==> src/rtl/uart_reg_bridge.sv <==
// uart_reg_bridge: turns byte-framed UART commands into single-cycle register
// bus accesses and answers each command with an ACK, NAK or read-data byte.
// Write = 0x57 addr data -> 0x06; Read = 0x52 addr -> data; anything else -> 0x15.
// Optional inter-byte timeout: define UART_BRIDGE_TIMEOUT_EN.
module uart_reg_bridge #(
  parameter int ADDR_WIDTH     = 8,
  parameter int DATA_WIDTH     = 8,
  parameter int TIMEOUT_CYCLES = 1_000_000
) (
  input  logic                  clk,
  input  logic                  resetn,
  input  logic [7:0]            rxData,
  input  logic                  rxValid,
  input  logic                  rxParityError,
  output logic [7:0]            txData,
  output logic                  txStart,
  input  logic                  txBusy,
  input  logic                  txDone,
  output logic [ADDR_WIDTH-1:0] regAddr,
  output logic [DATA_WIDTH-1:0] regWdata,
  output logic                  regWe,
  output logic                  regRe,
  input  logic [DATA_WIDTH-1:0] regRdata,
  output logic                  busy,
  output logic                  cmdError
);

  localparam logic [7:0] OP_WRITE = 8'h57;
  localparam logic [7:0] OP_READ  = 8'h52;
  localparam logic [7:0] REPLY_ACK = 8'h06;
  localparam logic [7:0] REPLY_NAK = 8'h15;

  typedef enum logic [2:0] {
    IDLE,
    GET_ADDR,
    GET_DATA,
    WRITE,
    READ,
    READ_WAIT,
    SEND,
    WAIT_DONE
  } state_e;

  state_e                  state_q, state_d;
  logic                    isWrite_q, isWrite_d;
  logic [7:0]              txData_q, txData_d;
  logic                    txStart_q, txStart_d;
  logic [ADDR_WIDTH-1:0]   regAddr_q, regAddr_d;
  logic [DATA_WIDTH-1:0]   regWdata_q, regWdata_d;
  logic                    regWe_q, regWe_d;
  logic                    regRe_q, regRe_d;
  logic                    busy_q, busy_d;
  logic                    cmdError_q, cmdError_d;
  logic                    timeoutHit;

`ifdef UART_BRIDGE_TIMEOUT_EN
  localparam int TW = (TIMEOUT_CYCLES > 1) ? $clog2(TIMEOUT_CYCLES) : 1;

  logic [TW-1:0] timer_q, timer_d;

  // Countdown of idle cycles while waiting for the next command byte; any
  // received byte or any other state reloads it.
  always_comb begin
    timer_d = TW'(TIMEOUT_CYCLES - 1);
    if ((state_q == GET_ADDR || state_q == GET_DATA) && !rxValid && timer_q != '0) begin
      timer_d = timer_q - 1'b1;
    end
  end

  // Timeout counter register.
  always_ff @(posedge clk or negedge resetn) begin
    if (!resetn) begin
      timer_q <= TW'(TIMEOUT_CYCLES - 1);
    end else begin
      timer_q <= timer_d;
    end
  end

  assign timeoutHit = (timer_q == '0);
`else
  assign timeoutHit = 1'b0;
`endif

  // Command sequencer: next state plus next values of every registered output.
  always_comb begin
    state_d    = state_q;
    isWrite_d  = isWrite_q;
    txData_d   = txData_q;
    txStart_d  = 1'b0;
    regAddr_d  = regAddr_q;
    regWdata_d = regWdata_q;
    regWe_d    = 1'b0;
    regRe_d    = 1'b0;
    cmdError_d = 1'b0;

    case (state_q)
      IDLE: begin
        if (rxValid) begin
          if (!rxParityError && (rxData == OP_WRITE || rxData == OP_READ)) begin
            isWrite_d = (rxData == OP_WRITE);
            state_d   = GET_ADDR;
          end else begin
            txData_d   = REPLY_NAK;
            cmdError_d = 1'b1;
            state_d    = SEND;
          end
        end
      end
      GET_ADDR: begin
        if (rxValid) begin
          if (rxParityError) begin
            txData_d   = REPLY_NAK;
            cmdError_d = 1'b1;
            state_d    = SEND;
          end else begin
            regAddr_d = rxData[ADDR_WIDTH-1:0];
            if (isWrite_q) begin
              state_d = GET_DATA;
            end else begin
              regRe_d = 1'b1;
              state_d = READ;
            end
          end
        end else if (timeoutHit) begin
          cmdError_d = 1'b1;
          state_d    = IDLE;
        end
      end
      GET_DATA: begin
        if (rxValid) begin
          if (rxParityError) begin
            txData_d   = REPLY_NAK;
            cmdError_d = 1'b1;
            state_d    = SEND;
          end else begin
            regWdata_d = DATA_WIDTH'(rxData);
            regWe_d    = 1'b1;
            state_d    = WRITE;
          end
        end else if (timeoutHit) begin
          cmdError_d = 1'b1;
          state_d    = IDLE;
        end
      end
      WRITE: begin
        txData_d = REPLY_ACK;
        if (!txBusy) begin
          txStart_d = 1'b1;
          state_d   = WAIT_DONE;
        end else begin
          state_d = SEND;
        end
      end
      READ: begin
        state_d = READ_WAIT;
      end
      READ_WAIT: begin
        txData_d = 8'(regRdata);
        if (!txBusy) begin
          txStart_d = 1'b1;
          state_d   = WAIT_DONE;
        end else begin
          state_d = SEND;
        end
      end
      SEND: begin
        if (!txBusy) begin
          txStart_d = 1'b1;
          state_d   = WAIT_DONE;
        end
      end
      WAIT_DONE: begin
        if (txDone) begin
          state_d = IDLE;
        end
      end
      default: begin
        state_d = IDLE;
      end
    endcase

    busy_d = (state_d != IDLE);
  end

  // State and output registers; reset aborts any command in flight.
  always_ff @(posedge clk or negedge resetn) begin
    if (!resetn) begin
      state_q    <= IDLE;
      isWrite_q  <= 1'b0;
      txData_q   <= '0;
      txStart_q  <= 1'b0;
      regAddr_q  <= '0;
      regWdata_q <= '0;
      regWe_q    <= 1'b0;
      regRe_q    <= 1'b0;
      busy_q     <= 1'b0;
      cmdError_q <= 1'b0;
    end else begin
      state_q    <= state_d;
      isWrite_q  <= isWrite_d;
      txData_q   <= txData_d;
      txStart_q  <= txStart_d;
      regAddr_q  <= regAddr_d;
      regWdata_q <= regWdata_d;
      regWe_q    <= regWe_d;
      regRe_q    <= regRe_d;
      busy_q     <= busy_d;
      cmdError_q <= cmdError_d;
    end
  end

  assign txData   = txData_q;
  assign txStart  = txStart_q;
  assign regAddr  = regAddr_q;
  assign regWdata = regWdata_q;
  assign regWe    = regWe_q;
  assign regRe    = regRe_q;
  assign busy     = busy_q;
  assign cmdError = cmdError_q;

endmodule

==> config.mk <==
export PLATFORM = asap7
export DESIGN_NAME = uart_reg_bridge
export DESIGN_NICKNAME = d
export VERILOG_FILES = /design/src/rtl/uart_reg_bridge.sv
export SDC_FILE = /design/constraint.sdc
export NUM_CORES = 1
export LEC_CHECK = 0
export BUFFER_PORTS_ARGS = -buffer_cell BUFx4_ASAP7_75t_R
export CELL_PAD_IN_SITES_DETAIL_PLACEMENT = 0
export CELL_PAD_IN_SITES_GLOBAL_PLACEMENT = 1
export CORE_UTILIZATION = 30
export CORNER = BC
export CTS_BUF_LIST = BUFx4_ASAP7_75t_R
export CTS_CLUSTER_DIAMETER = 25
export DETAILED_ROUTE_END_ITERATION = 12
export PLACE_DENSITY_LB_ADDON = 0.1
export SYNTH_ARGS = -nofsm -noshare
export SYNTH_HDL_FRONTEND = slang
export SYNTH_SLANG_ARGS = --single-unit
==> constraint.sdc <==
# times in ps, capacitances in fF
create_clock -name clk -period 330 [get_ports clk]
set_input_delay 33 -clock clk [delete_from_list [all_inputs] [get_ports clk]]
set_output_delay 33 -clock clk [all_outputs]
set_load 5 [all_outputs]
==> results of run 1 <==
[stage by stage]
stage	setup WS, ps	hold slack (ps)	cells
2_1_floorplan	153	16.1	222
3_3_place_gp	102	38.0	334
3_5_place_dp	100	38.3	334
4_1_cts	97.0	2.04	340
5_1_grt	88.8	2.04	341
6_report	96.7	2.76	341
[synthesized netlist by cell type (2+ instances only)]
cell         count  area share
AND2x2          11       0.037
AND3x1           4       0.014
AND4x1           2      0.0079
AO21x1          22       0.075
AO221x1          2       0.011
AOI21x1          5       0.023
BUFx2            3      0.0085
BUFx6f           3       0.017
DFFASRHQNx1     33        0.49
INVx1           48       0.082
MAJx2            2       0.010
NAND2x1          2      0.0068
NOR2x1          10       0.034
NOR2x2           2       0.011
OA21x2          11       0.044
OAI21x1          4       0.018
OR2x2            2      0.0068
OR3x1            2      0.0068
OR3x2            2      0.0079
OR4x1            6       0.024
OR5x1            3       0.014
XOR2x2           2       0.012
[layer usage]
layer / vias to the layer above / wire length [um] / GRT usage
M3: 86 / 235 / 0.0971
M7: - / 0 / 0
M2: 1012 / 229 / 0.130
M5: 0 / 31 / 0.0225
M1: 738 / - / -
M4: 34 / 45 / 0.0229
M6: 0 / 0 / 0
[cell families after synthesis]
kind of cell / share of synthesized area
flip-flops: 0.486
buffers and inverters: 0.117
adder cells (fa/ha/maj): 0.0102
other: 0.00170
AND/OR/NAND/NOR: 0.192
AO/OA/AOI/OAI: 0.181
XOR/XNOR: 0.0125
[worst min path at each step]
stage                           from                     to  depth (start not counted)
2_1_floorplan                 resetn         busy$_DFF_PN0_                          0
3_3_place_gp   txData[7]$_DFFE_PN0P_  txData[7]$_DFFE_PN0P_                          1
3_5_place_dp   txData[7]$_DFFE_PN0P_  txData[7]$_DFFE_PN0P_                          1
4_1_cts                       txBusy      txStart$_DFF_PN0_                          2
5_1_grt                       txBusy      txStart$_DFF_PN0_                          2
6_report                      txBusy      txStart$_DFF_PN0_                          2
[power by group through the flow]
stage	sequential (W)	combinational, W	clock, W
floorplan	0.000259	0.000392	0
global placement	0.000282	0.000496	0
detailed placement	0.000282	0.000495	0
CTS	0.000278	0.000496	0.0000890
global route	0.000282	0.000513	0.0000926
finish	0.000278	0.000492	0.0000862
[registers in the layout, indices dropped and copies added (netlist names)]
| signal | count |
|---|---|
| regAddr | 8 |
| regWe | 1 |
| regWdata | 8 |
| state_q | 3 |
| busy | 1 |
| txStart | 1 |
| cmdError | 1 |
| isWrite_q | 1 |
| regRe | 1 |
| txData | 8 |
[cell type report]
cell class                      instances  area [um^2]
Multi-Input combinational cell         99         10.2
Inverter                               50         2.26
Fill cell                             473         50.6
Clock buffer                            5        0.510
Tap cell                               68         1.98
Clock inverter                          1       0.0583
Timing Repair Buffer                   52         5.26
Tie cell                               33         1.44
Sequential cell                        33         12.5
[timing repair]
| item | 4_1_cts | 5_1_grt |
|---|---|---|
| hold buffers | 0 | 1 |
| setup endpoints to repair | 0 | 0 |
| endpoints found under the hold margin | 0 | 1 |
| gates resized for setup | 0 | 0 |
==> flow_metrics.tcl, run 1 <==
set metrics [dict create \
    slew_headroom 0.696 \
    netlist_instances 190 \
    final_common_cell "BUFx4" \
    peakVddDrop_mv 3.99 \
    critical_path.top_delay_family "flip-flops" \
    worstPathRequired_ps 357 \
    critPathSlowestCell "DFFASRHQNx1" \
    clockRootBuffer "BUFx4" \
    insertion_delay_ps 40 \
    crit_fanout 16 \
    ios 51 \
    tightest_slew_ps 97.3 \
    diodes 0 \
    grt_pass1_wl_um 872 \
    ys_seq_area_frac 0.486 \
    p_switching_w 0.000349 \
    vias 1870 \
    critical_path_arrival_ps 260 \
    status "complete, no violations" \
    avgSynthCellArea_um2 0.135 \
    drtIter0Drc 81 \
    cts_tree "done" \
    grt_overflow 0 \
    synth_seq_cells 33 \
    setup_violations 0 \
    seqPwrFrac 0.324 \
    utilization 0.404 \
    min_path_type "primary input to flop" \
    portBuffers 50 \
    track_usage 0.0550 \
    fp-row-count 34 \
    rsz0062_at_grt "false" \
    power_w 0.000856 \
    worstSetupPathType "flop to flop" \
    start_util 0.304 \
    timing.final.crit_share 0.707 \
    dpl.hpwl_um 405 \
    r2r-start "state_q[0]$_DFF_PN0_" \
    grt_max_degree 34 \
    clockPowerShare 0.101 \
    drc_errors 0 \
    cts_htree_levels 2 \
    r2r_end "regWdata[2]$_DFFE_PN0P_" \
    finClkSkew_ps 1.77 \
    post-cts-setup-buffers 0 \
    startpoint_type "flop" \
    cpMostUsedCell "INVx1" \
    totalWireLength_um 541 \
    fin_crit_ps 233 \
    via_per_inst 5.48 \
    coreArea_um2 84.8 \
    cp-end-kind "flop" \
    ys_types 31 \
    gp_congestion 0.507 \
    die_w_um 11.3 \
    pwr-share-comb 0.575 \
    p_int_w 0.000507 \
    crit_chain "INVx1 > OR5x1 > INVx1 > OA21x2" \
    die_h_um 11.3 \
    synth_ff_type "DFFASRHQNx1" \
    clock_tree.buffer_depth 2 \
    power_density_nw_per_um2 25000 \
    syn_to_final_growth_pct 32.9 \
    power_leakage_nw 16.3 \
    fmax_mhz 4290 \
    path_clk_slew_ps 14 \
    fin_setup_tns_ps 0 \
    layout.cells.most_common_list "BUFx4 (55), INVx1 (48), DFFASRHQNx1 (33), TIEHIx1 (33), AO21x1 (22)" \
    rrSetupSlack_ps 97 \
    cts_num_sinks 33 \
    firstDrtPassIters 3 \
    reg2reg_depth 4 \
    drv_slew 0 \
    finalNetCount 296 \
    syn-cell-area_um2 25.7 \
    startpoint "state_q[0]$_DFF_PN0_" \
    hold_viol_final 0 \
    ys_warn_count 1 \
    async_flop_share 1.00 \
    numCtsBuffers 5 \
    die-area_um2 127 \
    place_area_um2 33.6 \
    drtAntennaViolNets 0 \
    cp.depth 4 \
    critPathMaxStageDelay_ps 75 \
    drive_gt1_frac 0.352 \
    final_area_um2 34.2 \
    p_sw_frac 0.408 \
    cap_violations 0 \
    path_buf_inv 2 \
    wire_per_inst_um 1.59 \
    endpoint "regWdata[2]$_DFFE_PN0P_" \
    grt_pass1_vias 1842 \
]
No activity file was read; power rests on OpenSTA's default activity.
==> inputs of run 2 (changes only) <==
Clock period 330 ps to 220 ps, I/O delays scaled along.
==> flow_metrics.tcl, run 2 (same netlist as run 1, synthesis figures left out) <==
set metrics [dict create \
    crit_chain "BUFx6f > NOR2x2 > AO21x1 > AOI21x1 > NOR2x2 > OA21x2" \
    grt_overflow 0 \
    critPathMaxStageDelay_ps 55 \
    finClkSkew_ps 1.96 \
    drv_slew 0 \
    diodes 0 \
    critical_path.top_delay_family "compound AO/OA/AOI/OAI gates" \
    slew_headroom 0.801 \
    cap_violations 0 \
    clockRootBuffer "BUFx4" \
    worstSetupPathType "flop to flop" \
    peakVddDrop_mv 5.58 \
    vias 1904 \
    drive_gt1_frac 0.385 \
    insertion_delay_ps 40 \
    path_clk_slew_ps 16 \
    dpl.hpwl_um 409 \
    drc_errors 0 \
    timing.final.crit_share 0.869 \
    start_util 0.304 \
    finalNetCount 309 \
    final_common_cell "BUFx4" \
    die_w_um 11.3 \
    fin_crit_ps 191 \
    cts-resized-gates 0 \
    critical_path_arrival_ps 229 \
    setup_violations 0 \
    drtAntennaViolNets 0 \
    grt_pass1_wl_um 846 \
    power_leakage_nw 17.4 \
    hold_viol_final 0 \
    fp-row-count 34 \
    cp-end-kind "flop" \
    wire_per_inst_um 1.46 \
    fillers 482 \
    startpoint_type "flop" \
    gp_congestion 0.531 \
    power_density_nw_per_um2 37100 \
    cpMostUsedCell "NOR2x2" \
    syn_to_final_growth_pct 37.8 \
    cts_num_sinks 33 \
    die-area_um2 127 \
    numCtsBuffers 5 \
    m4_usage 0.0213 \
    track_usage 0.0533 \
    firstDrtPassIters 2 \
    drtIter0Drc 47 \
    worstPathRequired_ps 258 \
    grt_pass1_vias 1874 \
    totalWireLength_um 519 \
    critPathSlowestCell "DFFASRHQNx1" \
    tightest_slew_ps 63.8 \
    status "complete, no violations" \
    path_buf_inv 1 \
    use_m3 0.0981 \
    ios 51 \
    hold_slack_ps 1.50 \
    die_h_um 11.3 \
    portBuffers 50 \
    rsz0062_at_grt "false" \
    grt_util_m2 0.121 \
    gr-max-usage-layer "M2" \
    crit_fanout 9 \
    fin_setup_tns_ps 0 \
    grt_max_degree 34 \
    min_path_type "primary input to flop" \
    coreArea_um2 84.8 \
    via_per_inst 5.35 \
    layout.cells.most_common_list "BUFx4 (56), INVx1 (48), DFFASRHQNx1 (33), TIEHIx1 (33), AO21x1 (22)" \
    cts_tree "done" \
    clock_tree.buffer_depth 2 \
    cts_htree_levels 2 \
    fmax_mhz 5230 \
]
## run 2: cell types whose count changed in the layout (fill, tap and decap cells not counted)
| cell | change |
|---|---|
| BUFx6f | +1 |
| BUFx2 | +8 |
| INVx3 | +1 |
| BUFx3 | +4 |
| BUFx4 | +1 |
## run 2: routing by layer
metal  vias to the layer above  wire length (um)
M7                           -                 0
M6                           0                 0
M5                           0                30
M4                          36                37
M3                          80               229
M2                        1022               221
M1                         766                 -
## run 2: path summary, 6_finish.rpt
kind	startpoint	to	slack (ps)	cells after the start
worst max-delay path	state_q[1]$_DFF_PN0_	txData[2]$_DFFE_PN0P_	29	6
worst min-delay path	rxData[2]	regAddr[2]$_DFFE_PN0P_	2	2
worst max register to register	state_q[1]$_DFF_PN0_	txData[2]$_DFFE_PN0P_	29	6
worst min register to register	txData[5]$_DFFE_PN0P_	txData[5]$_DFFE_PN0P_	38	1
max in group asynchronous	resetn	state_q[2]$_DFF_PN0_	202	2
min in group asynchronous	resetn	regAddr[6]$_DFFE_PN0P_	3	2
## run 2: worst reg2reg max path, delay by kind of cell, from the launching register on
kind            cells  stage delay (ps)
buf+inv             1               22
compound gates      3               70
flops               1               55
simple gates        2               42
## run 2: layout make-up
type                       instances  area (um^2)  share of cell area
clock buffer                       6        0.612              0.0173
clock inverter                     2        0.131             0.00370
inverter                          50         2.26              0.0637
multi-input combinational         99         10.2               0.287
sequential                        33         12.5               0.353
tap                               68         1.98              0.0559
tie                               33         1.44              0.0407
timing repair buffer              65         6.34               0.179
## run 2: power by group
group | switching, W | internal [W] | leakage [nW] | total, W
logic | 0.000401 | 0.000370 | 13.1 | 0.000771
clock network | 0.0000791 | 0.0000689 | 0.538 | 0.000148
registers | 0.0000485 | 0.000347 | 3.77 | 0.000396
total | 0.000529 | 0.000786 | 17.4 | 0.00131
## run 2: through the flow
step           power, W  instance area [um^2]  setup WS [ps]  instances  utilization
2_1_floorplan  0.000977                  27.1           43.3        222            -
6_report        0.00131                  35.5           28.7        356        0.418
4_1_cts         0.00133                  35.3           28.8        354        0.417
5_1_grt         0.00136                  35.5           21.0        356        0.418
3_3_place_gp    0.00118                  34.1           32.6        339        0.402
3_5_place_dp    0.00118                  34.1           30.7        339        0.402
## run 2: what timing repair did
action | in CTS | in global routing
endpoints found under the hold margin | 39 | 2
setup buffers | 0 | 0
hold buffers | 7 | 2
==> inputs of run 3 (changes only) <==
Settings changed: CORE_UTILIZATION 30 to 43.
==> flow_metrics.tcl, run 3 (same netlist as run 1, synthesis figures left out) <==
set metrics [dict create \
    clock_tree.buffer_depth 2 \
    drtAntennaViolNets 0 \
    cp-end-kind "flop" \
    syn_to_final_growth_pct 36.4 \
    hold_viol_final 4 \
    p_sw_frac 0.400 \
    cts_hold_buf 8 \
    fin_setup_tns_ps 0 \
    clockPowerShare 0.118 \
    power_leakage_nw 17.3 \
    grt_pass1_wl_um 834 \
    pwr-share-comb 0.578 \
    wl_m4_um 44 \
    firstDrtPassIters 2 \
    critical_path_arrival_ps 229 \
    cap_violations 0 \
    grt_max_degree 34 \
    p_switching_w 0.000533 \
    via_per_inst 5.59 \
    multi_input_area_um2 10.2 \
    fin_crit_ps 200 \
    startpoint_type "flop" \
    totalWireLength_um 508 \
    die_h_um 9.74 \
    peakVddDrop_mv 5.04 \
    layout.cells.most_common_list "BUFx4 (57), INVx1 (48), DFFASRHQNx1 (33), TIEHIx1 (33), AO21x1 (22)" \
    clockRootBuffer "BUFx4" \
    ff_latch_area_um2 12.5 \
    finClkSkew_ps 2.24 \
    numCtsBuffers 5 \
    ios 51 \
    r2r_end "regAddr[0]$_DFFE_PN0P_" \
    timing.final.crit_share 0.911 \
    power_density_nw_per_um2 38000 \
    cts_htree_levels 2 \
    vias 1916 \
    insertion_delay_ps 41 \
    cts_num_sinks 33 \
    crit_fanout 10 \
    start_util 0.444 \
    rsz0062_at_grt "false" \
    drive_gt1_frac 0.383 \
    slew_headroom 0.790 \
    status "finished, violations left" \
    path_clk_slew_ps 17 \
    diodes 0 \
    drv_slew 0 \
    fp-row-count 28 \
    fmax_mhz 4990 \
    portBuffers 50 \
    grt_overflow 0 \
    reg2reg_depth 4 \
    top_layer_used "M5" \
    die-area_um2 94.8 \
    final_common_cell "BUFx4" \
    finalNetCount 308 \
    dpl.hpwl_um 394 \
    post-cts-setup-buffers 0 \
    violations "hold timing" \
    drc_errors 0 \
    coreArea_um2 58.0 \
    hold_slack_ps -0.906 \
    wl_m2_um 193 \
    wire_per_inst_um 1.48 \
    min_path_type "primary input to asynchronous set/reset pin" \
    fillers 350 \
    gp_congestion 0.564 \
    setup_violations 0 \
    drtIter0Drc 23 \
    p_int_w 0.000799 \
    track_usage 0.0681 \
    tightest_slew_ps 67.2 \
    worstSetupPathType "flop to flop" \
    die_w_um 9.74 \
    cts-resized-gates 0 \
    r2r-start "state_q[1]$_DFF_PN0_" \
    rrSetupSlack_ps 20 \
    dr_wl_m3_um 248 \
    cts_tree "done" \
    worstPathRequired_ps 248 \
    seqPwrFrac 0.304 \
    grt_pass1_vias 1842 \
]
[run 3: how the worst max path moves through the flow]
stage                                     from                       to  cells past startpoint
after floorplan           state_q[1]$_DFF_PN0_  regWdata[0]$_DFFE_PN0P_                      6
after global routing      state_q[1]$_DFF_PN0_   regAddr[6]$_DFFE_PN0P_                      4
final                     state_q[1]$_DFF_PN0_   regAddr[0]$_DFFE_PN0P_                      4
after detailed placement  state_q[1]$_DFF_PN0_    txData[0]$_DFFE_PN0P_                      6
after CTS                 state_q[1]$_DFF_PN0_    txData[0]$_DFFE_PN0P_                      6
after global placement    state_q[0]$_DFF_PN0_    txData[2]$_DFFE_PN0P_                      6
[run 3: worst max-delay path, cell delays in order (launching register included)]
cell	delay [ps]
DFFASRHQNx1	65
INVx1	23
OR5x1	56
INVx2	24
AO21x1	18
[run 3: cell type report]
class	instances	area share
Clock buffer	7	0.0204
Clock inverter	1	0.00249
Inverter	50	0.0644
Multi-Input combinational cell	99	0.290
Sequential cell	33	0.356
Tap cell	56	0.0465
Tie cell	33	0.0411
Timing Repair Buffer	64	0.179
[run 3: power by group through the flow]
| stage | Sequential (W) | Combinational, W | Clock, W |
|---|---|---|---|
| 2_1_floorplan | 0.000389 | 0.000588 | 0 |
| 3_3_place_gp | 0.000410 | 0.000768 | 0 |
| 3_5_place_dp | 0.000410 | 0.000770 | 0 |
| 4_1_cts | 0.000404 | 0.000776 | 0.000158 |
| 5_1_grt | 0.000409 | 0.000800 | 0.000163 |
| 6_report | 0.000405 | 0.000771 | 0.000157 |
[run 3: through the flow]
stage               utilization  area [um^2]  std cells  setup WS [ps]  power (W)
global route              0.605         35.1        343           14.1    0.00137
global placement          0.581         33.7        327           24.0    0.00118
finish                    0.605         35.1        343           19.7    0.00133
detailed placement        0.581         33.7        327           23.4    0.00118
CTS                       0.605         35.1        343           20.5    0.00134
floorplan                     -         27.1        222           43.3   0.000977
[run 3: routing by layer]
| layer | vias up | GRT usage |
|---|---|---|
| M3 | 96 | 0.137 |
| M6 | 0 | 0 |
| M4 | 26 | 0.0329 |
| M2 | 1030 | 0.138 |
| M5 | 0 | 0.0242 |
| M1 | 764 | - |
| M7 | - | 0 |
